The PDK used here is IHP SG13G2 with a modified .lib file: the timing, capacitance and power values were changed, while the .lef, .gds and wire RC files are unchanged. All results below are for the modified .lib, and differ from what the original PDK gives.

<file path="src/rtl/display_scan_ctrl_pkg.sv">
// Shared types and segment encoding for the display scan controller.
// Segment byte layout: bit 7 = a ... bit 1 = g, bit 0 = dp; all patterns active high.
package display_pkg;

   typedef enum logic [1:0] {
      S_ON    = 2'd0,
      S_BLANK = 2'd1,
      S_LOAD  = 2'd2
   } state_t;

   localparam logic [7:0] SEG_DP   = 8'h01;
   localparam logic [7:0] SEG_AG   = 8'hFE;
   localparam logic [7:0] SEG_NONE = 8'h00;

   function automatic logic [7:0] hex_seg(input logic [3:0] nibble);
      logic [7:0] s;
      case (nibble)
         4'h0: s = 8'hFC;
         4'h1: s = 8'h60;
         4'h2: s = 8'hDA;
         4'h3: s = 8'hF2;
         4'h4: s = 8'h66;
         4'h5: s = 8'hB6;
         4'h6: s = 8'hBE;
         4'h7: s = 8'hE0;
         4'h8: s = 8'hFE;
         4'h9: s = 8'hF6;
         4'hA: s = 8'hEE;
         4'hB: s = 8'h3E;
         4'hC: s = 8'h9C;
         4'hD: s = 8'h7A;
         4'hE: s = 8'h9E;
         default: s = 8'h8E;
      endcase
      return s;
   endfunction

endpackage

</file>
<file path="src/rtl/display_scan_ctrl_hex_to_seg.sv">
// Combinational hex nibble plus decimal point to active-high segment pattern.
module hex_to_seg
   import display_pkg::*;
(
   input  logic [3:0] nibble,
   input  logic       dp,
   output logic [7:0] seg
);

   assign seg = (hex_seg(nibble) & SEG_AG) | (dp ? SEG_DP : SEG_NONE);

endmodule

</file>
<file path="src/rtl/display_scan_ctrl.sv">
// Time-multiplexed 7-segment scan controller with frame snapshot and inter-digit blanking.
// Optional brightness PWM enabled by defining DISPLAY_SCAN_CTRL_PWM_EN.
//
//  state   | meaning
//  S_ON    | selected digit driven, waiting for slot tick
//  S_BLANK | all digits off, segments reloaded on exit
//  S_LOAD  | new segments on pins, digits still off
module display_scan_ctrl
   import display_pkg::*;
#(
   parameter int n_dig          = 8,
   parameter int w_cnt          = 16,
   parameter bit seg_active_low = 1'b1,
   parameter bit dig_active_low = 1'b1
) (
   input  logic               clk,
   input  logic               reset,
   input  logic [n_dig*4-1:0] number,
   input  logic [n_dig-1:0]   dots,
   input  logic               lz_en,
`ifdef DISPLAY_SCAN_CTRL_PWM_EN
   input  logic [3:0]         brightness,
`endif
   output logic [7:0]         abcdefgh,
   output logic [n_dig-1:0]   digit,
   output logic               frame_start
);

   localparam int IW = (n_dig > 1) ? $clog2(n_dig) : 1;
   localparam logic [IW-1:0]    IDX_LAST = IW'(n_dig - 1);
   localparam logic [7:0]       SEG_POL  = seg_active_low ? 8'hFF : 8'h00;
   localparam logic [n_dig-1:0] DIG_POL  = dig_active_low ? '1 : '0;

   state_t             state;
   logic               run;
   logic [w_cnt-1:0]   cnt;
   logic [IW-1:0]      idx;
   logic [n_dig*4-1:0] snap_num;
   logic [n_dig-1:0]   snap_dots;
   logic               snap_lz;
   logic               tick;
   logic               upper_zero;
   logic               blank;
   logic [3:0]         nibble;
   logic [7:0]         seg_raw;
   logic [7:0]         seg_nxt;
   logic [n_dig-1:0]   dig_oh;
   logic               gate;

   assign tick   = &cnt;
   assign nibble = snap_num[{idx, 2'b00} +: 4];

   always_comb begin
      upper_zero = 1'b1;
      for (int j = 0; j < n_dig; j++) begin
         if (IW'(j) >= idx && snap_num[j*4 +: 4] != 4'h0) upper_zero = 1'b0;
      end
   end

   // Digit 0 always shows something, even when the whole value is zero.
   assign blank = snap_lz && (idx != '0) && upper_zero;

   hex_to_seg u_hex_to_seg (
      .nibble (nibble),
      .dp     (snap_dots[idx]),
      .seg    (seg_raw)
   );

   assign seg_nxt = blank ? (seg_raw & SEG_DP) : seg_raw;

   always_comb begin
      dig_oh      = '0;
      dig_oh[idx] = 1'b1;
   end

`ifdef DISPLAY_SCAN_CTRL_PWM_EN
   logic [3:0]       snap_bri;
   logic [w_cnt-1:0] cnt_nxt;
   // Gate on the count the pins will see next cycle so the duty lines up with cnt.
   assign cnt_nxt = cnt + w_cnt'(1);
   assign gate    = (snap_bri == 4'hF) || (cnt_nxt[w_cnt-1 -: 4] < snap_bri);

   always_ff @(posedge clk or posedge reset) begin
      if (reset)                         snap_bri <= 4'h0;
      else if (tick && idx == IDX_LAST)  snap_bri <= brightness;
   end
`else
   assign gate = 1'b1;
`endif

   always_ff @(posedge clk or posedge reset) begin
      if (reset) begin
         state       <= S_BLANK;
         run         <= 1'b0;
         cnt         <= '0;
         idx         <= IDX_LAST;
         snap_num    <= '0;
         snap_dots   <= '0;
         snap_lz     <= 1'b0;
         abcdefgh    <= SEG_NONE ^ SEG_POL;
         digit       <= '0 ^ DIG_POL;
         frame_start <= 1'b0;
      end else begin
         cnt         <= cnt + w_cnt'(1);
         frame_start <= 1'b0;
         if (tick) begin
            run   <= 1'b1;
            state <= S_BLANK;
            digit <= '0 ^ DIG_POL;
            if (idx == IDX_LAST) begin
               idx         <= '0;
               snap_num    <= number;
               snap_dots   <= dots;
               snap_lz     <= lz_en;
               frame_start <= 1'b1;
            end else begin
               idx <= idx + IW'(1);
            end
         end else begin
            case (state)
               S_BLANK: begin
                  // Stay dark after reset until the first tick has taken a snapshot.
                  if (run) begin
                     abcdefgh <= seg_nxt ^ SEG_POL;
                     state    <= S_LOAD;
                  end
               end
               S_LOAD: begin
                  digit <= (dig_oh & {n_dig{gate}}) ^ DIG_POL;
                  state <= S_ON;
               end
               default: begin
                  digit <= (dig_oh & {n_dig{gate}}) ^ DIG_POL;
               end
            endcase
         end
      end
   end

endmodule

</file>
<file path="config.mk">
export PLATFORM = ihp-sg13g2
export DESIGN_NAME = display_scan_ctrl
export DESIGN_NICKNAME = d
export VERILOG_FILES = /design/src/rtl/display_scan_ctrl_pkg.sv /design/src/rtl/display_scan_ctrl_hex_to_seg.sv /design/src/rtl/display_scan_ctrl.sv
export SDC_FILE = /design/constraint.sdc
export NUM_CORES = 1
export LEC_CHECK = 0
export ABC_AREA = 1
export BUFFER_PORTS_ARGS = -buffer_cell sg13g2_buf_2
export CAP_MARGIN = 20
export CORE_UTILIZATION = 35
export CTS_CLUSTER_DIAMETER = 60
export DETAILED_ROUTE_END_ITERATION = 8
export LIB_FILES = /design/modified/sg13g2_stdcell_typ_1p20V_25C.lib
export SETUP_SLACK_MARGIN = 0.3
export SLEW_MARGIN = 5
export SYNTH_ARGS = -nofsm -noshare
export SYNTH_HDL_FRONTEND = slang
export SYNTH_SLANG_ARGS = --single-unit
</file>
<file path="constraint.sdc">
create_clock -name clk -period 4.35 [get_ports clk]
set_clock_uncertainty 0.15 [all_clocks]
set_input_delay 0.435 -clock clk [delete_from_list [all_inputs] [get_ports clk]]
set_output_delay 0.435 -clock clk [all_outputs]
set_load 0.03 [all_outputs]
</file>
<file path="ihp-sg13g2_excerpts/config.mk">
# Excerpt of ihp-sg13g2/config.mk
# A value set with ?= is a default, which the design's own settings replace.
export DONT_USE_CELLS += \
sg13g2_lgcp_1 \
sg13g2_sighold \
sg13g2_slgcp_1 \
sg13g2_dfrbp_2
export IO_PLACER_V ?= Metal2
export IO_PLACER_H ?= Metal3
export MIN_ROUTING_LAYER    ?= Metal2
export MAX_ROUTING_LAYER    ?= Metal5
</file>
<file path="ihp-sg13g2_excerpts/tech.lef">
# Excerpt of ihp-sg13g2/lef/sg13g2_tech.lef
LAYER Metal1
  TYPE ROUTING ;
  DIRECTION HORIZONTAL ;
  PITCH 0.42 ;
  WIDTH 0.16 ;
END Metal1
LAYER Metal2
  TYPE ROUTING ;
  DIRECTION VERTICAL ;
  PITCH 0.48 ;
  WIDTH 0.20 ;
END Metal2
LAYER Metal3
  TYPE ROUTING ;
  DIRECTION HORIZONTAL ;
  PITCH 0.42 ;
  WIDTH 0.20 ;
END Metal3
LAYER Metal4
  TYPE ROUTING ;
  DIRECTION VERTICAL ;
  PITCH 0.48 ;
  WIDTH 0.20 ;
END Metal4
LAYER Metal5
  TYPE ROUTING ;
  DIRECTION HORIZONTAL ;
  PITCH 0.42 ;
  WIDTH 0.20 ;
END Metal5
# Excerpt of ihp-sg13g2/lef/sg13g2_stdcell.lef
SITE CoreSite
  CLASS CORE ;
  SIZE 0.48 BY 3.78 ;
END CoreSite
</file>
<file path="ihp-sg13g2_excerpts/setRC.tcl">
# Excerpt of ihp-sg13g2/setRC.tcl
# Resistance in kohm and capacitance in pF, per um of wire. Final timing uses extracted values instead.
set_layer_rc -layer Metal2 -resistance 2.53519E-03 -capacitance 1.69121E-04
set_layer_rc -layer Metal3 -resistance 1.54329E-03 -capacitance 1.82832E-04
set_layer_rc -layer Metal4 -resistance 6.31424E-04 -capacitance 1.66454E-04
set_layer_rc -layer Metal5 -resistance 6.84051E-04 -capacitance 8.57431E-05
set_wire_rc -signal -resistance 2.07259E-03 -capacitance 1.73072E-04
set_wire_rc -clock -resistance 2.48603E-03 -capacitance 1.44812E-04
</file>
<file path="ihp-sg13g2_excerpts/modified/cells.lib">
/* Modified .lib (not the original IHP SG13G2 values) */
/* An excerpt, not the whole library; the values are the modified ones that the flow read. Cells:
   for some kinds of gate, the type with the most instances after synthesis of run 1. It also covers
   part of the worst setup path after synthesis of run 1. Some of that path's arcs have their delay
   table, with only the index points near the path's slews and loads. The other tables are samples,
   cut to their first index points. Other cells, attributes and tables are omitted. */
/* /design/modified/sg13g2_stdcell_typ_1p20V_25C.lib (modified) */
library (sg13g2_stdcell_typ_1p20V_25C) {
  delay_model : table_lookup;
  capacitive_load_unit (1,pf);
  leakage_power_unit : "1pW";
  time_unit : "1ns";
  voltage_unit : "1V";
  nom_voltage : 1.2;
  power_lut_template (POWER_7x7ds1) {
    variable_1 : input_transition_time;
    variable_2 : total_output_net_capacitance;
  }
  lu_table_template (TIMING_DELAY_7x7ds1) {
    variable_1 : input_net_transition;
    variable_2 : total_output_net_capacitance;
  }
  power_lut_template (passive_POWER_7x1ds1) {
    variable_1 : input_transition_time;
  }
  cell (sg13g2_a21o_1) {
    area : 12.7008;
    cell_leakage_power : 338.753;
    pin (X) {
      direction : "output";
      function : "((A1*A2)+B1)";
      timing () {
        related_pin : "A1";
        timing_sense : positive_unate;
        timing_type : combinational;
        cell_rise (TIMING_DELAY_7x7ds1) {
          index_1 ("0.0186, 0.0966");
          index_2 ("0.001, 0.0234, 0.039");
          values ( \
            "0.149422, 0.280201, 0.361625", \
            "0.21579, 0.346799, 0.428184" \
          );
        }
      }
    }
    pin (A1) {
      direction : "input";
      capacitance : 0.00317957;
    }
    pin (A2) {
      direction : "input";
      capacitance : 0.00328459;
    }
    pin (B1) {
      direction : "input";
      capacitance : 0.00307901;
    }
  }
  cell (sg13g2_buf_1) {
    area : 7.2576;
    cell_leakage_power : 258.142;
    pin (X) {
      direction : "output";
      function : "A";
    }
    pin (A) {
      direction : "input";
      capacitance : 0.00203705;
    }
  }
  cell (sg13g2_buf_4) {
    area : 14.5152;
    pin (X) {
      direction : "output";
      function : "A";
      timing () {
        related_pin : "A";
        timing_sense : positive_unate;
        timing_type : combinational;
        cell_fall (TIMING_DELAY_7x7ds1) {
          index_1 ("0.0966, 0.174");
          index_2 ("0.001, 0.0936");
          values ( \
            "0.123808, 0.204668", \
            "0.154411, 0.237858" \
          );
        }
      }
    }
    pin (A) {
      direction : "input";
      capacitance : 0.00333193;
    }
  }
  cell (sg13g2_dfrbpq_1) {
    area : 48.9888;
    cell_leakage_power : 1138.45;
    pin (Q) {
      direction : "output";
      function : "IQ";
      timing () {
        related_pin : "CLK";
        timing_sense : non_unate;
        timing_type : rising_edge;
        cell_rise (TIMING_DELAY_7x7ds1) {
          index_1 ("0.0186, 0.0966");
          index_2 ("0.001, 0.0234");
          values ( \
            "0.178196, 0.252574", \
            "0.221027, 0.29606" \
          );
        }
      }
    }
    pin (CLK) {
      direction : "input";
      capacitance : 0.00224344;
      internal_power () {
        rise_power (passive_POWER_7x1ds1) {
          index_1 ("0.0186, 0.0966, 0.174");
          values ( \
            "0.0114887, 0.0110869, 0.0111144" \
          );
        }
      }
    }
    pin (D) {
      direction : "input";
      capacitance : 0.00114989;
    }
    pin (RESET_B) {
      direction : "input";
      capacitance : 0.00412019;
    }
    ff (IQ,IQN) {
      clear : "RESET_B'";
      clocked_on : "CLK";
      next_state : "D";
    }
  }
  cell (sg13g2_inv_1) {
    area : 5.4432;
    cell_leakage_power : 105.845;
    pin (Y) {
      direction : "output";
      function : "!(A)";
      timing () {
        related_pin : "A";
        timing_sense : negative_unate;
        timing_type : combinational;
        cell_rise (TIMING_DELAY_7x7ds1) {
          index_1 ("0.0186, 0.0966, 0.174");
          index_2 ("0.001, 0.0234, 0.039");
          values ( \
            "0.0310527, 0.128194, 0.193487", \
            "0.0601484, 0.192342, 0.260236", \
            "0.0746835, 0.243155, 0.318968" \
          );
        }
      }
    }
    pin (A) {
      direction : "input";
      capacitance : 0.00235131;
    }
  }
  cell (sg13g2_nand2_1) {
    area : 7.2576;
    cell_leakage_power : 184.428;
    pin (Y) {
      direction : "output";
      function : "!(A*B)";
      internal_power () {
        related_pin : "B";
        rise_power (POWER_7x7ds1) {
          index_1 ("0.0186, 0.0966");
          index_2 ("0.001, 0.0234");
          values ( \
            "0.00170715, 0.00183627", \
            "0.00157364, 0.00171714" \
          );
        }
      }
    }
    pin (A) {
      direction : "input";
      capacitance : 0.00259734;
    }
    pin (B) {
      direction : "input";
      capacitance : 0.00268031;
    }
  }
  cell (sg13g2_nand3_1) {
    area : 9.072;
    pin (Y) {
      direction : "output";
      function : "!(A*B*C)";
      timing () {
        related_pin : "A";
        timing_sense : negative_unate;
        timing_type : combinational;
        cell_fall (TIMING_DELAY_7x7ds1) {
          index_1 ("0.0186, 0.0966, 0.174");
          index_2 ("0.001, 0.0234");
          values ( \
            "0.0672123, 0.275772", \
            "0.106214, 0.332134", \
            "0.131019, 0.386063" \
          );
        }
      }
    }
    pin (A) {
      direction : "input";
      capacitance : 0.00259179;
    }
    pin (B) {
      direction : "input";
      capacitance : 0.00270854;
    }
    pin (C) {
      direction : "input";
      capacitance : 0.00268125;
    }
  }
  cell (sg13g2_nor2_1) {
    area : 7.2576;
    cell_leakage_power : 212.284;
    pin (Y) {
      direction : "output";
      function : "!(A+B)";
    }
    pin (A) {
      direction : "input";
      capacitance : 0.00301027;
    }
    pin (B) {
      direction : "input";
      capacitance : 0.00288987;
    }
  }
  cell (sg13g2_nor3_2) {
    area : 16.3296;
    pin (Y) {
      direction : "output";
      function : "!(A+B+C)";
      timing () {
        related_pin : "C";
        timing_sense : negative_unate;
        timing_type : combinational;
        cell_rise (TIMING_DELAY_7x7ds1) {
          index_1 ("0.174, 0.3294, 0.6408");
          index_2 ("0.001, 0.0468, 0.078");
          values ( \
            "0.14831, 0.554803, 0.798874", \
            "0.182997, 0.65987, 0.911346", \
            "0.233123, 0.831737, 1.11806" \
          );
        }
      }
    }
    pin (A) {
      direction : "input";
      capacitance : 0.00570209;
    }
    pin (B) {
      direction : "input";
      capacitance : 0.00569428;
    }
    pin (C) {
      direction : "input";
      capacitance : 0.00551613;
    }
  }
  cell (sg13g2_o21ai_1) {
    area : 9.072;
    cell_leakage_power : 148.169;
    pin (Y) {
      direction : "output";
      function : "!((A1+A2)*B1)";
      timing () {
        related_pin : "A1";
        timing_sense : negative_unate;
        timing_type : combinational;
        cell_rise (TIMING_DELAY_7x7ds1) {
          index_1 ("0.0186, 0.0966, 0.174");
          index_2 ("0.001, 0.0234");
          values ( \
            "0.100931, 0.337677", \
            "0.143976, 0.386608", \
            "0.171965, 0.428485" \
          );
        }
      }
      internal_power () {
        related_pin : "B1";
        rise_power (POWER_7x7ds1) {
          index_1 ("0.0186, 0.0966");
          index_2 ("0.001, 0.0234");
          values ( \
            "0.00124282, 0.0016197", \
            "0.00113027, 0.00144649" \
          );
        }
      }
    }
    pin (A1) {
      direction : "input";
      capacitance : 0.00273096;
    }
    pin (A2) {
      direction : "input";
      capacitance : 0.00270589;
    }
    pin (B1) {
      direction : "input";
      capacitance : 0.0025998;
    }
  }
  cell (sg13g2_or4_1) {
    area : 14.5152;
    cell_leakage_power : 224.637;
    pin (X) {
      direction : "output";
      function : "(A+B+C+D)";
      timing () {
        related_pin : "A";
        timing_sense : positive_unate;
        timing_type : combinational;
        cell_rise (TIMING_DELAY_7x7ds1) {
          index_1 ("0.0186, 0.0966");
          index_2 ("0.001, 0.0234");
          values ( \
            "0.083762, 0.170117", \
            "0.137181, 0.223346" \
          );
        }
      }
    }
    pin (A) {
      direction : "input";
      capacitance : 0.00269136;
    }
    pin (B) {
      direction : "input";
      capacitance : 0.00259704;
    }
    pin (C) {
      direction : "input";
      capacitance : 0.00256297;
    }
    pin (D) {
      direction : "input";
      capacitance : 0.00247758;
    }
  }
  cell (sg13g2_xnor2_1) {
    area : 14.5152;
    cell_leakage_power : 362.267;
    pin (Y) {
      direction : "output";
      function : "!(A^B)";
      timing () {
        related_pin : "A";
        timing_sense : non_unate;
        timing_type : combinational;
        cell_rise (TIMING_DELAY_7x7ds1) {
          index_1 ("0.0186, 0.0966");
          index_2 ("0.001, 0.0234");
          values ( \
            "0.0924734, 0.316906", \
            "0.139294, 0.371591" \
          );
        }
      }
    }
    pin (A) {
      direction : "input";
      capacitance : 0.00612775;
    }
    pin (B) {
      direction : "input";
      capacitance : 0.00554626;
    }
  }
}
</file>
# results with the modified .lib
Cells and area after synthesis of run 1, for the excerpt's cell types
Instances and area: nand2_1 (count 125, area of all instances 907.2 µm²); dfrbpq_1 (count 80, area of all instances 3919.1 µm²); inv_1 (count 47, area of all instances 255.8 µm²); o21ai_1 (count 34, area of all instances 308.4 µm²); nand3_1 (count 18, area of all instances 163.3 µm²); nor2_1 (count 18, area of all instances 130.6 µm²); buf_1 (count 16, area of all instances 116.1 µm²); xnor2_1 (count 8, area of all instances 116.1 µm²); a21o_1 (count 4, area of all instances 50.8 µm²); nor3_2 (count 1, area of all instances 16.3 µm²); buf_4 (count 1, area of all instances 14.5 µm²); or4_1 (count 1, area of all instances 14.5 µm²); types not in the excerpt (13) (count 125, area of all instances 1435.2 µm²); all cells (count 478, area of all instances 7448.1 µm²).

Slew, load and delay along the worst setup path after synthesis of run 1
OpenSTA, ideal clock, no wires.

Kind: reg2reg. Launch clock arrival: 0.0000 ns.

Arcs: dfrbpq_1 (arc CLK to Q, edges rise to rise, input slew 0.0000 ns, fanout 4, load capacitance 0.0140 pF, arc delay 0.2110 ns); nand3_1 (arc A to Y, edges rise to fall, input slew 0.0764 ns, fanout 3, load capacitance 0.0134 pF, arc delay 0.2189 ns); nor3_2 (arc C to Y, edges fall to rise, input slew 0.2111 ns, fanout 4, load capacitance 0.0139 pF, arc delay 0.2758 ns); nand4_1 (arc A to Y, edges rise to fall, input slew 0.2599 ns, fanout 2, load capacitance 0.0110 pF, arc delay 0.3277 ns); nor2b_2 (arc A to Y, edges fall to rise, input slew 0.2860 ns, fanout 3, load capacitance 0.0109 pF, arc delay 0.2065 ns); nand4_1 (arc A to Y, edges rise to fall, input slew 0.1806 ns, fanout 2, load capacitance 0.0110 pF, arc delay 0.2954 ns); nor2b_2 (arc A to Y, edges fall to rise, input slew 0.2659 ns, fanout 3, load capacitance 0.0134 pF, arc delay 0.2202 ns); nand2_2 (arc A to Y, edges rise to fall, input slew 0.1930 ns, fanout 2, load capacitance 0.0110 pF, arc delay 0.1456 ns); nor2b_2 (arc A to Y, edges fall to rise, input slew 0.1109 ns, fanout 1, load capacitance 0.0078 pF, arc delay 0.1352 ns); buf_8 (arc A to X, edges rise to rise, input slew 0.1168 ns, fanout 8, load capacitance 0.0201 pF, arc delay 0.1336 ns); nand3_1 (arc A to Y, edges rise to fall, input slew 0.0349 ns, fanout 1, load capacitance 0.0032 pF, arc delay 0.0961 ns); buf_4 (arc A to X, edges fall to fall, input slew 0.1146 ns, fanout 5, load capacitance 0.0329 pF, arc delay 0.1590 ns); buf_8 (arc A to X, edges fall to fall, input slew 0.0526 ns, fanout 10, load capacitance 0.0495 pF, arc delay 0.1196 ns); nand2_2 (arc A to Y, edges fall to rise, input slew 0.0432 ns, fanout 1, load capacitance 0.0026 pF, arc delay 0.0443 ns); nand2_1 (arc A to Y, edges rise to fall, input slew 0.0385 ns, fanout 1, load capacitance 0.0012 pF, arc delay 0.0561 ns).

Arrival: 2.6450 ns. Data required time: 4.0571 ns. Setup slack: 1.4121 ns.

# results with the modified .lib
==> results.sh, run 1 <==
export IMPL_vias=3383
export IMPL_antenna_found_initial=0
export IMPL_place_congestion=0.5015
export IMPL_n_antenna_cell=0
export IMPL_cts_root_buf="buf_8"
export IMPL_wirelength_um=14210
export IMPL_wl_metal2_um=7514
export IMPL_start_util_pct=35.65
export IMPL_grt_max_degree=17
export IMPL_syn_avg_cell_area_um2=15.58
export IMPL_h_tree_depth=4
export IMPL_crit_path_start_kind="flop"
export IMPL_max_stage_delay_ns=0.32
export IMPL_ys_seq_area_share_pct=52.62
export IMPL_worst_slew_pin_slew_ns=0.5462
export IMPL_p_total_mw=1.545
export IMPL_track_usage_pct=6.052
export IMPL_finalCritPeriodShare_pct=82.82
export IMPL_core_um2=20890
export IMPL_drc=0
export IMPL_std_cell_rows=38
export IMPL_setup_viol=0
export IMPL_ys_seq_elements=80
export IMPL_routed_wl_metal3_um=6449
export IMPL_clk_latency_ns=0.36
export IMPL_synthFlopType="dfrbpq_1"
export IMPL_synth_area_leader_cell="dfrbpq_1"
export IMPL_vdd_ir_drop_max_mv=2.095
export IMPL_fin_tns_setup_ns=0
export IMPL_violations="fanout limit"
export IMPL_path_buf_inv=4
export IMPL_numCtsBuffers=17
export IMPL_grt_pass1_vias=3644
export IMPL_ys_top_cells_by_area="dfrbpq_1, nand2_1, nand4_1, nand2_2, o21ai_1"
export IMPL_dp_hpwl_um=11190
export IMPL_clkSinkCount=80
export IMPL_path_clk_slew_ns=0.03
export IMPL_arrival_ns=3.66
export IMPL_synthToLayoutAreaGrowth_pct=18.08
export IMPL_yosys_warnings=1
export IMPL_drv_slew=0
export IMPL_drv_fanout=1
export IMPL_tap_cells=0
export IMPL_holdWs_ns=0.1756
export IMPL_drtPass1Iterations=4
export IMPL_die_area_um2=32720
export IMPL_grt_pass1_wl_um=22860
export IMPL_num_nets_final=621
export IMPL_crit_required_ns=4.40
export IMPL_via_per_inst=5.873
export IMPL_status="finished with violations"
export IMPL_finalHoldViolations=0
export IMPL_fin_crit_ns=3.603
export IMPL_hp_class="primary input to flop"
export IMPL_synthesis_instances=478
export IMPL_rsz0062_at_grt="false"
export IMPL_drive_gt1_share_pct=19.44
export IMPL_metal4WireLength_um=248
export IMPL_end_kind="flop"
export IMPL_crit_slowest_cell="nor3_2"
export IMPL_die_x_um=180.9
export IMPL_max_slew_margin_rel_pct=78.22
export IMPL_path_cells="nand3_1, nor3_2, nand4_1, buf_1, nor2b_2, nand4_1, nor2b_2, nand2_2, nor2b_2, buf_1, buf_1, buf_1, nand4_1, nand2_1"
export IMPL_wl_per_cell_um=24.68
export IMPL_synth_area_um2=7448
export IMPL_drtIter0Drc=206
export IMPL_synth_cell_types=25
export IMPL_cts_hold_buf=0
export IMPL_io_pins=60
export IMPL_numPortBuffers=59
export IMPL_path_delay_family="simple AND/OR/NAND/NOR gates"
export IMPL_max_clock_path_buffers=2
export IMPL_gr_total_overflow=0
export IMPL_cts_tree="done"
export IMPL_syn_nets=521
export IMPL_chipHeight_um=180.9
export IMPL_p_per_area_nw_per_um2=175.6
export IMPL_cpMostUsedCell="buf_1"
export IMPL_crit_type="flop to flop"
export IMPL_cp_max_fo=8
export IMPL_power_leakage_nw=1357
export IMPL_drv_cap=0
export IMPL_drtAntennaViolNets=0
export IMPL_yosys_area_top_type_share_pct=52.62
export IMPL_clock_fmax_ghz=0.2776
-- worst reg2reg max path, delay by kind of cell, from the launching register on --
kind | cells | stage delay (ns)
buffers and inverters | 4 | 0.81
and+or+nand+nor | 10 | 2.26
DFF | 1 | 0.25
-- Yosys cell counts, types with 4 or more instances --
cell type / n
xnor2_1: 8
nor2_1: 18
nand2_2: 32
o21ai_1: 34
nand3_1: 18
a21o_1: 4
buf_8: 5
nand4_1: 51
nor4_1: 5
nand2_1: 125
nand2b_1: 5
xor2_1: 7
nand3b_1: 4
buf_1: 16
inv_1: 47
nor2b_1: 4
dfrbpq_1: 80
buf_2: 5
-- worst paths after layout --
path	startpoint	end	slack (ns)	depth (start not counted)
setup / recovery	cnt[0]$_DFF_PP0_	snap_num[3]$_DFFE_PP0P_	0.75	14
hold / removal	number[22]	snap_num[22]$_DFFE_PP0P_	0.18	3
setup reg to reg	cnt[0]$_DFF_PP0_	snap_num[3]$_DFFE_PP0P_	0.75	14
hold reg to reg	cnt[0]$_DFF_PP0_	cnt[0]$_DFF_PP0_	0.21	1
max in group asynchronous	reset	snap_dots[4]$_DFFE_PP0P_	2.80	5
min in group asynchronous	reset	cnt[3]$_DFF_PP0_	0.35	2
-- placed cells by master, fill, tap and decap left out --
| master | n |
|---|---|
| dfrbpq_1 | 80 |
| inv_1 | 47 |
| nor3_1 | 1 |
| nand4_1 | 51 |
| xor2_1 | 7 |
| or4_1 | 1 |
| a21oi_1 | 2 |
| nand3_1 | 18 |
| nand2_2 | 32 |
| buf_1 | 49 |
| nand2b_1 | 5 |
| o21ai_1 | 34 |
| a221oi_1 | 1 |
| buf_8 | 1 |
| a21o_1 | 4 |
| nand2_1 | 125 |
| nor4_1 | 5 |
| nor2_1 | 18 |
| buf_2 | 59 |
| nor2b_2 | 3 |
| buf_16 | 16 |
| xnor2_1 | 8 |
| nor2b_1 | 4 |
| nand3b_1 | 4 |
| nor3_2 | 1 |
-- cell type report --
type / instances / area, µm²
inverter: 47 / 255.8
timing repair buffer: 108 / 890.9
clock buffer: 17 / 749.3
sequential: 80 / 3919
multi-input combinational: 324 / 2979
fill: 1291 / 12100
-- stage by stage --
stage | instance area, µm² | std cells | setup slack, ns | utilization (%)
floorplan | 7448 | 478 | 1.412 | -
global placement | 8031 | 557 | 0.8086 | 38.44
detailed placement | 8031 | 557 | 0.6535 | 38.44
CTS | 8780 | 574 | 0.6148 | 42.03
global route | 8794 | 576 | 0.3456 | 42.10
finish | 8794 | 576 | 0.7473 | 42.10
-- power breakdown --
part           switching (mW)  internal (mW)
registers                   0          0.972
clock network           0.210          0.342
logic                  0.0118        0.00694
total                   0.222           1.32
-- cells by family (layout without fill, tap and decap cells) --
group	after synthesis	count (layout)	share of synthesized area, %
buffers and inverters	74	172	7.381
XOR/XNOR	15	15	2.923
flip-flops	80	80	52.62
AND/OR/NAND/NOR	268	268	31.81
AO/OA/AOI/OAI	41	41	5.262
-- registers in the layout, summed over array words and instances, names as in the netlist --
| signal | flops |
|---|---|
| snap_num | 32 |
| cnt | 16 |
| abcdefgh | 8 |
| digit | 8 |
| snap_dots | 8 |
| idx | 3 |
| state | 2 |
| frame_start | 1 |
| run | 1 |
| snap_lz | 1 |
-- what timing repair did --
| action | 4_1_cts | 5_1_grt |
|---|---|---|
| resized for setup | 0 | 0 |
| setup buffers | 0 | 2 |
| setup endpoints to repair | 0 | 21 |
-- metal layers --
| layer | global-route usage, % | vias up | share of wire, % |
|---|---|---|---|
| Metal5 | 0 | - | 0 |
| Metal4 | 0 | 0 | 1.7 |
| Metal1 | - | 1829 | - |
| Metal3 | 9.896 | 44 | 45 |
| Metal2 | 14.85 | 1510 | 53 |
(Power assumes the default switching activity.)
==> run 2: changes to the inputs <==
ABC_AREA = 0   (was 1)
clock period = 3.6 ns   (was 4.35 ns; I/O delays follow)
# results with the modified .lib
==> run 2 against run 1 <==
First-iteration DRC count shrank 39%. Via count shrank 25%. Setup slack worse by 0.064 ns. Maximum frequency rose by 24%. Final area fell by 6.9%. Sequential power increased by 28%. Combinational power is 25% higher. Clock power is 19% higher. The run still ends with fanout limit unresolved. Hold slack worse by 0.052 ns. Critical path type unchanged. Global-route usage is 0.65 points lower. Routed wire length down 19%.
==> results.sh, run 2 <==
export IMPL_status="finished with violations"
export IMPL_violations="fanout limit"
export IMPL_crit_required_ns=3.66
export IMPL_top_register="snap_num"
export IMPL_reg_largest_list="snap_num x32, cnt x16"
export IMPL_crit_slowest_cell="mux2_1"
export IMPL_drv_fanout=1
export IMPL_place_congestion=0.4893
export IMPL_cts_setup_buffers=0
export IMPL_path_clk_slew_ns=0.03
export IMPL_wirelength_um=11560
export IMPL_rsz0062_at_grt="false"
export IMPL_p_per_area_nw_per_um2=235.3
export IMPL_num_nets_final=457
export IMPL_finalCritPeriodShare_pct=81.03
export IMPL_drc=0
export IMPL_cts_hold_buf=0
export IMPL_drive_gt1_share_pct=20.15
export IMPL_cts_tree="done"
export IMPL_power_leakage_nw=1213
export IMPL_arrival_ns=2.98
export IMPL_critPathCapture="snap_num[21]$_DFFE_PP0P_"
export IMPL_crit_type="flop to flop"
export IMPL_n_antenna_cell=0
export IMPL_fin_crit_ns=2.917
export IMPL_antenna_found_initial=0
export IMPL_r2r_setup_slack_ns=0.68
export IMPL_chipHeight_um=175.1
export IMPL_die_x_um=175.1
export IMPL_largest_reg_flops=32
export IMPL_max_stage_delay_ns=0.39
export IMPL_vdd_ir_drop_max_mv=2.291
export IMPL_clkSinkCount=80
export IMPL_synth_area_leader_cell="dfrbpq_1"
export IMPL_core_um2=19010
export IMPL_cts_resized=0
export IMPL_ys_top_cells_by_area="dfrbpq_1, mux2_1, mux4_1, xnor2_1, nor2_1"
export IMPL_drtPass1Iterations=4
export IMPL_io_pins=60
export IMPL_reg2reg_from="cnt[1]$_DFF_PP0_"
export IMPL_clock_fmax_ghz=0.3428
export IMPL_start_util_pct=36.15
export IMPL_final_common_cell="dfrbpq_1"
export IMPL_std_cell_rows=36
export IMPL_hp_class="primary input to flop"
export IMPL_wl_per_cell_um=28.05
export IMPL_tap_cells=0
export IMPL_worst_slew_pin_slew_ns=0.5651
export IMPL_yosys_area_top_type_share_pct=57.04
export IMPL_path_cells="nand3_1, nor2_2, nand4_1, buf_1, or3_2, nor3_2, buf_1, buf_1, mux2_1"
export IMPL_cpMostUsedCell="buf_1"
export IMPL_cp_max_fo=8
export IMPL_drtAntennaViolNets=0
export IMPL_yosysMostFrequentCell="dfrbpq_1"
export IMPL_via_per_inst=6.192
export IMPL_synth_cell_types=30
export IMPL_final_cell_mix="dfrbpq_1, buf_2, mux2_1"
export IMPL_gr_total_overflow=0
export IMPL_grt_pass1_wl_um=18470
export IMPL_track_usage_pct=5.405
export IMPL_synthFlopType="dfrbpq_1"
export IMPL_max_slew_margin_rel_pct=77.46
export IMPL_syn_nets=362
export IMPL_synthTopCellsByCount="dfrbpq_1, mux2_1, inv_1, nor2_1, nand2_1"
export IMPL_cts_root_buf="buf_8"
export IMPL_vias=2551
export IMPL_synthesis_instances=319
export IMPL_drv_cap=0
export IMPL_holdWs_ns=0.1235
export IMPL_fin_util_pct=43.07
export IMPL_yosys_warnings=1
export IMPL_drtIter0Drc=126
export IMPL_fin_tns_setup_ns=0
export IMPL_max_clock_path_buffers=2
export IMPL_ys_seq_area_share_pct=57.04
export IMPL_end_kind="flop"
export IMPL_critPathLaunch="cnt[1]$_DFF_PP0_"
export IMPL_grt_pass1_vias=2843
export IMPL_synth_area_um2=6871
export IMPL_numPortBuffers=59
export IMPL_setup_viol=0
export IMPL_h_tree_depth=4
export IMPL_synthToLayoutAreaGrowth_pct=19.14
export IMPL_ys_seq_elements=80
export IMPL_crit_reg2reg_capture="snap_num[21]$_DFFE_PP0P_"
export IMPL_die_area_um2=30670
export IMPL_syn_avg_cell_area_um2=21.54
export IMPL_r2r_cells=9
export IMPL_drv_slew=0
export IMPL_clk_latency_ns=0.36
export IMPL_grt_max_degree=17
export IMPL_finalHoldViolations=0
export IMPL_numCtsBuffers=17
export IMPL_dp_hpwl_um=9068
export IMPL_crit_path_start_kind="flop"
run 2: cell types whose count changed after synthesis, sizes merged, moves of 10 or more:
cell / before / now
nand2: 157 / 20
o21ai: 34 / 10
nand4: 51 / 10
buf: 27 / 15
mux2: 0 / 50
nand3: 18 / 8
inv: 47 / 28
run 2: metrics by stage:
stage / cell area, µm² / power [mW] / setup slack, ns / std cells
after global routing: 8187 / 1.974 / 0.4229 / 412
after floorplan: 6871 / 1.268 / 1.032 / 319
after global placement: 7437 / 1.280 / 0.7327 / 395
final: 8187 / 1.926 / 0.6829 / 412
after CTS: 8187 / 1.938 / 0.6654 / 412
after detailed placement: 7437 / 1.281 / 0.6791 / 395
run 2: area by class of cell:
class,count,area (µm²)
clock buffers,17,749.3
fillers,1118,10820
inverters,28,152.4
multi-input cells,196,2596
flip-flops and latches,80,3919
repair buffers,91,769.3
run 2: worst max-delay path, delay by kind of cell (launching register included):
family	cells	cell delay, ns
buffers and inverters	3	0.82
DFF	1	0.24
muxes	1	0.39
and+or+nand+nor	5	1.18
run 2: per-layer routing:
layer | global-route usage [%] | wire length, µm | vias to the layer above
Metal1 | - | - | 1378
Metal2 | 12.90 | 6147 | 1156
Metal3 | 9.108 | 5322 | 17
Metal4 | 0 | 86 | 0
Metal5 | 0 | 0 | -
run 2: how the worst min path moves through the flow:
| stage | from | endpoint | slack [ns] | cells past startpoint |
|---|---|---|---|---|
| global route | dots[3] | snap_dots[3]$_DFFE_PP0P_ | 0.09 | 2 |
| global placement | cnt[0]$_DFF_PP0_ | cnt[0]$_DFF_PP0_ | 0.18 | 1 |
| CTS | dots[3] | snap_dots[3]$_DFFE_PP0P_ | 0.11 | 2 |
| floorplan | cnt[0]$_DFF_PP0_ | cnt[0]$_DFF_PP0_ | 0.16 | 1 |
| detailed placement | cnt[0]$_DFF_PP0_ | cnt[0]$_DFF_PP0_ | 0.19 | 1 |
| finish | dots[3] | snap_dots[3]$_DFFE_PP0P_ | 0.12 | 2 |
run 2: logic make-up after synthesis:
logic type | count (synthesis) | share of synthesized area [%]
compound gates | 28 | 4.063
buf+inv | 43 | 5.176
mux | 58 | 17.69
flops | 80 | 57.04
xor+xnor | 20 | 4.225
simple gates | 90 | 11.80
run 2: power by group:
group | internal (mW) | switching, mW
sequential | 1.24 | 0
clock | 0.414 | 0.245
combinational | 0.00831 | 0.0152
total | 1.67 | 0.260
==> run 3: changes to the inputs <==
clock period = 2.5 ns   (was 3.6 ns; I/O delays follow)
# results with the modified .lib
==> run 3 against run 2 <==
The run still ends with fanout limit unresolved. Setup slack worse by 0.58 ns. Count of clock-buffer cells in the layout up 15. First-iteration DRC count up 2.4%. Flip-flop and latch count unchanged. Non-clock buffer count up 57. Total power up 47%. Global-route usage up 0.12 points. Combinational power up 48%. Die area unchanged. Utilization up 5.9 points.
==> results.sh, run 3 (synthesis results as in run 2) <==
export IMPL_status="finished with violations"
export IMPL_violations="fanout limit"
export IMPL_end_kind="flop"
export IMPL_crit_slowest_cell="mux4_1"
export IMPL_chipHeight_um=175.1
export IMPL_grt_pass1_vias=2987
export IMPL_max_stage_delay_ns=0.43
export IMPL_final_common_cell="buf_2"
export IMPL_die_area_um2=30670
export IMPL_hp_class="primary input to flop"
export IMPL_crit_path_start_kind="flop"
export IMPL_drtPass1Iterations=4
export IMPL_dp_hpwl_um=9173
export IMPL_vdd_ir_drop_max_mv=7.735
export IMPL_wirelength_um=12850
export IMPL_numCtsBuffers=17
export IMPL_h_tree_depth=4
export IMPL_drc=0
export IMPL_pre_cts_slack_ns=-0.05182
export IMPL_max_slew_margin_rel_pct=82.97
export IMPL_std_cell_rows=36
export IMPL_holdWs_ns=0.01516
export IMPL_tap_cells=0
export IMPL_path_buf_inv=2
export IMPL_die_x_um=175.1
export IMPL_track_usage_pct=5.521
export IMPL_io_pins=60
export IMPL_n_antenna_cell=0
export IMPL_cts_tree="done"
export IMPL_grt_pass1_wl_um=19380
export IMPL_drive_gt1_share_pct=29.75
export IMPL_worst_slew_pin_slew_ns=0.4270
export IMPL_num_nets_final=514
export IMPL_cts_root_buf="buf_8"
export IMPL_routed_wl_metal3_um=5394
export IMPL_grt_max_degree=17
export IMPL_path_cells="buf_8, mux4_1, mux2_2, nand2b_1, buf_2, o21ai_1, a21oi_2, mux2_1"
export IMPL_via_per_inst=5.829
export IMPL_fin_util_pct=48.98
export IMPL_max_clock_path_buffers=2
export IMPL_numPortBuffers=59
export IMPL_core_um2=19010
export IMPL_drv_cap=0
export IMPL_largest_reg_flops=32
export IMPL_synthToLayoutAreaGrowth_pct=35.49
export IMPL_arrival_ns=2.46
export IMPL_cp_max_fo=7
export IMPL_antenna_found_initial=0
export IMPL_reg_largest_list="snap_num x32, cnt x16"
export IMPL_wl_metal2_um=7195
export IMPL_drtIter0Drc=129
export IMPL_power_leakage_nw=1163
export IMPL_clock_fmax_ghz=0.4178
export IMPL_vias=2821
export IMPL_path_delay_family="multiplexers"
export IMPL_drv_fanout=1
export IMPL_p_per_area_nw_per_um2=304.9
export IMPL_route_top_layer_used="Metal5"
export IMPL_gr_total_overflow=0
export IMPL_crit_required_ns=2.57
export IMPL_worst_slack_ns=0.1065
export IMPL_metal4WireLength_um=253
export IMPL_rsz0062_at_grt="true"
export IMPL_clkSinkCount=80
export IMPL_n_fill_cell=1047
export IMPL_drv_slew=0
export IMPL_final_cell_mix="buf_2, dfrbpq_1, buf_1"
export IMPL_stdcell_count=484
export IMPL_place_inst=411
export IMPL_clk_latency_ns=0.36
export IMPL_wl_per_cell_um=26.54
export IMPL_path_clk_slew_ns=0.04
export IMPL_start_util_pct=36.15
export IMPL_crit_type="flop to flop"
export IMPL_place_congestion=0.4864
export IMPL_finalHoldViolations=0
export IMPL_finalCritPeriodShare_pct=95.74
export IMPL_top_register="snap_num"
export IMPL_drtAntennaViolNets=0
export IMPL_setup_viol=0
export IMPL_fin_crit_ns=2.393
[run 3: metal layers]
layer	track usage, %	vias up
Metal5	0	-
Metal3	8.533	52
Metal2	14.18	1261
Metal1	-	1506
Metal4	0	2
[run 3: where the power goes]
part | internal, mW | total (mW) | switching [mW]
logic | 0.0128 | 0.0350 | 0.0220
registers | 1.79 | 1.79 | 0
clock network | 0.637 | 1.01 | 0.373
total | 2.44 | 2.84 | 0.395
[run 3: path summary, 6_finish.rpt]
check	start	endpoint	slack [ns]	cells after the start
max	idx[0]$_DFFE_PP1P_	abcdefgh[2]$_DFFE_PP1P_	0.11	8
min	number[15]	snap_num[15]$_DFFE_PP0P_	0.02	2
max reg2reg	idx[0]$_DFFE_PP1P_	abcdefgh[2]$_DFFE_PP1P_	0.11	8
min reg2reg	abcdefgh[1]$_DFFE_PP1P_	abcdefgh[1]$_DFFE_PP1P_	0.20	2
max in group asynchronous	reset	cnt[6]$_DFF_PP0_	1.48	4
min in group asynchronous	reset	snap_num[7]$_DFFE_PP0P_	0.09	2
[run 3: final cells by class]
class / count / area (µm²) / area share (%)
Clock buffer: 32 / 858.2 / 9.218
Inverter: 28 / 163.3 / 1.754
Multi-Input combinational cell: 196 / 2718 / 29.20
Sequential cell: 80 / 3930 / 42.21
Timing Repair Buffer: 148 / 1640 / 17.62
[run 3: what timing repair did]
action | 4_1_cts | 5_1_grt
hold buffers | 0 | 1
gates resized for setup | 29 | 37
pin swaps | 13 | 27
setup buffers | 24 | 16
hold endpoints to repair | 0 | 1
setup endpoints to repair | 63 | 59
[run 3: through the flow]
stage | area [µm²] | setup TNS, ns | power, mW
2_1_floorplan | 6931 | -2.183 | 1.822
3_5_place_dp | 7648 | -0.1703 | 1.846
6_report | 9310 | 0 | 2.838
5_1_grt | 9310 | 0 | 2.917
4_1_cts | 8925 | 0 | 2.852
3_3_place_gp | 7648 | 0 | 1.845
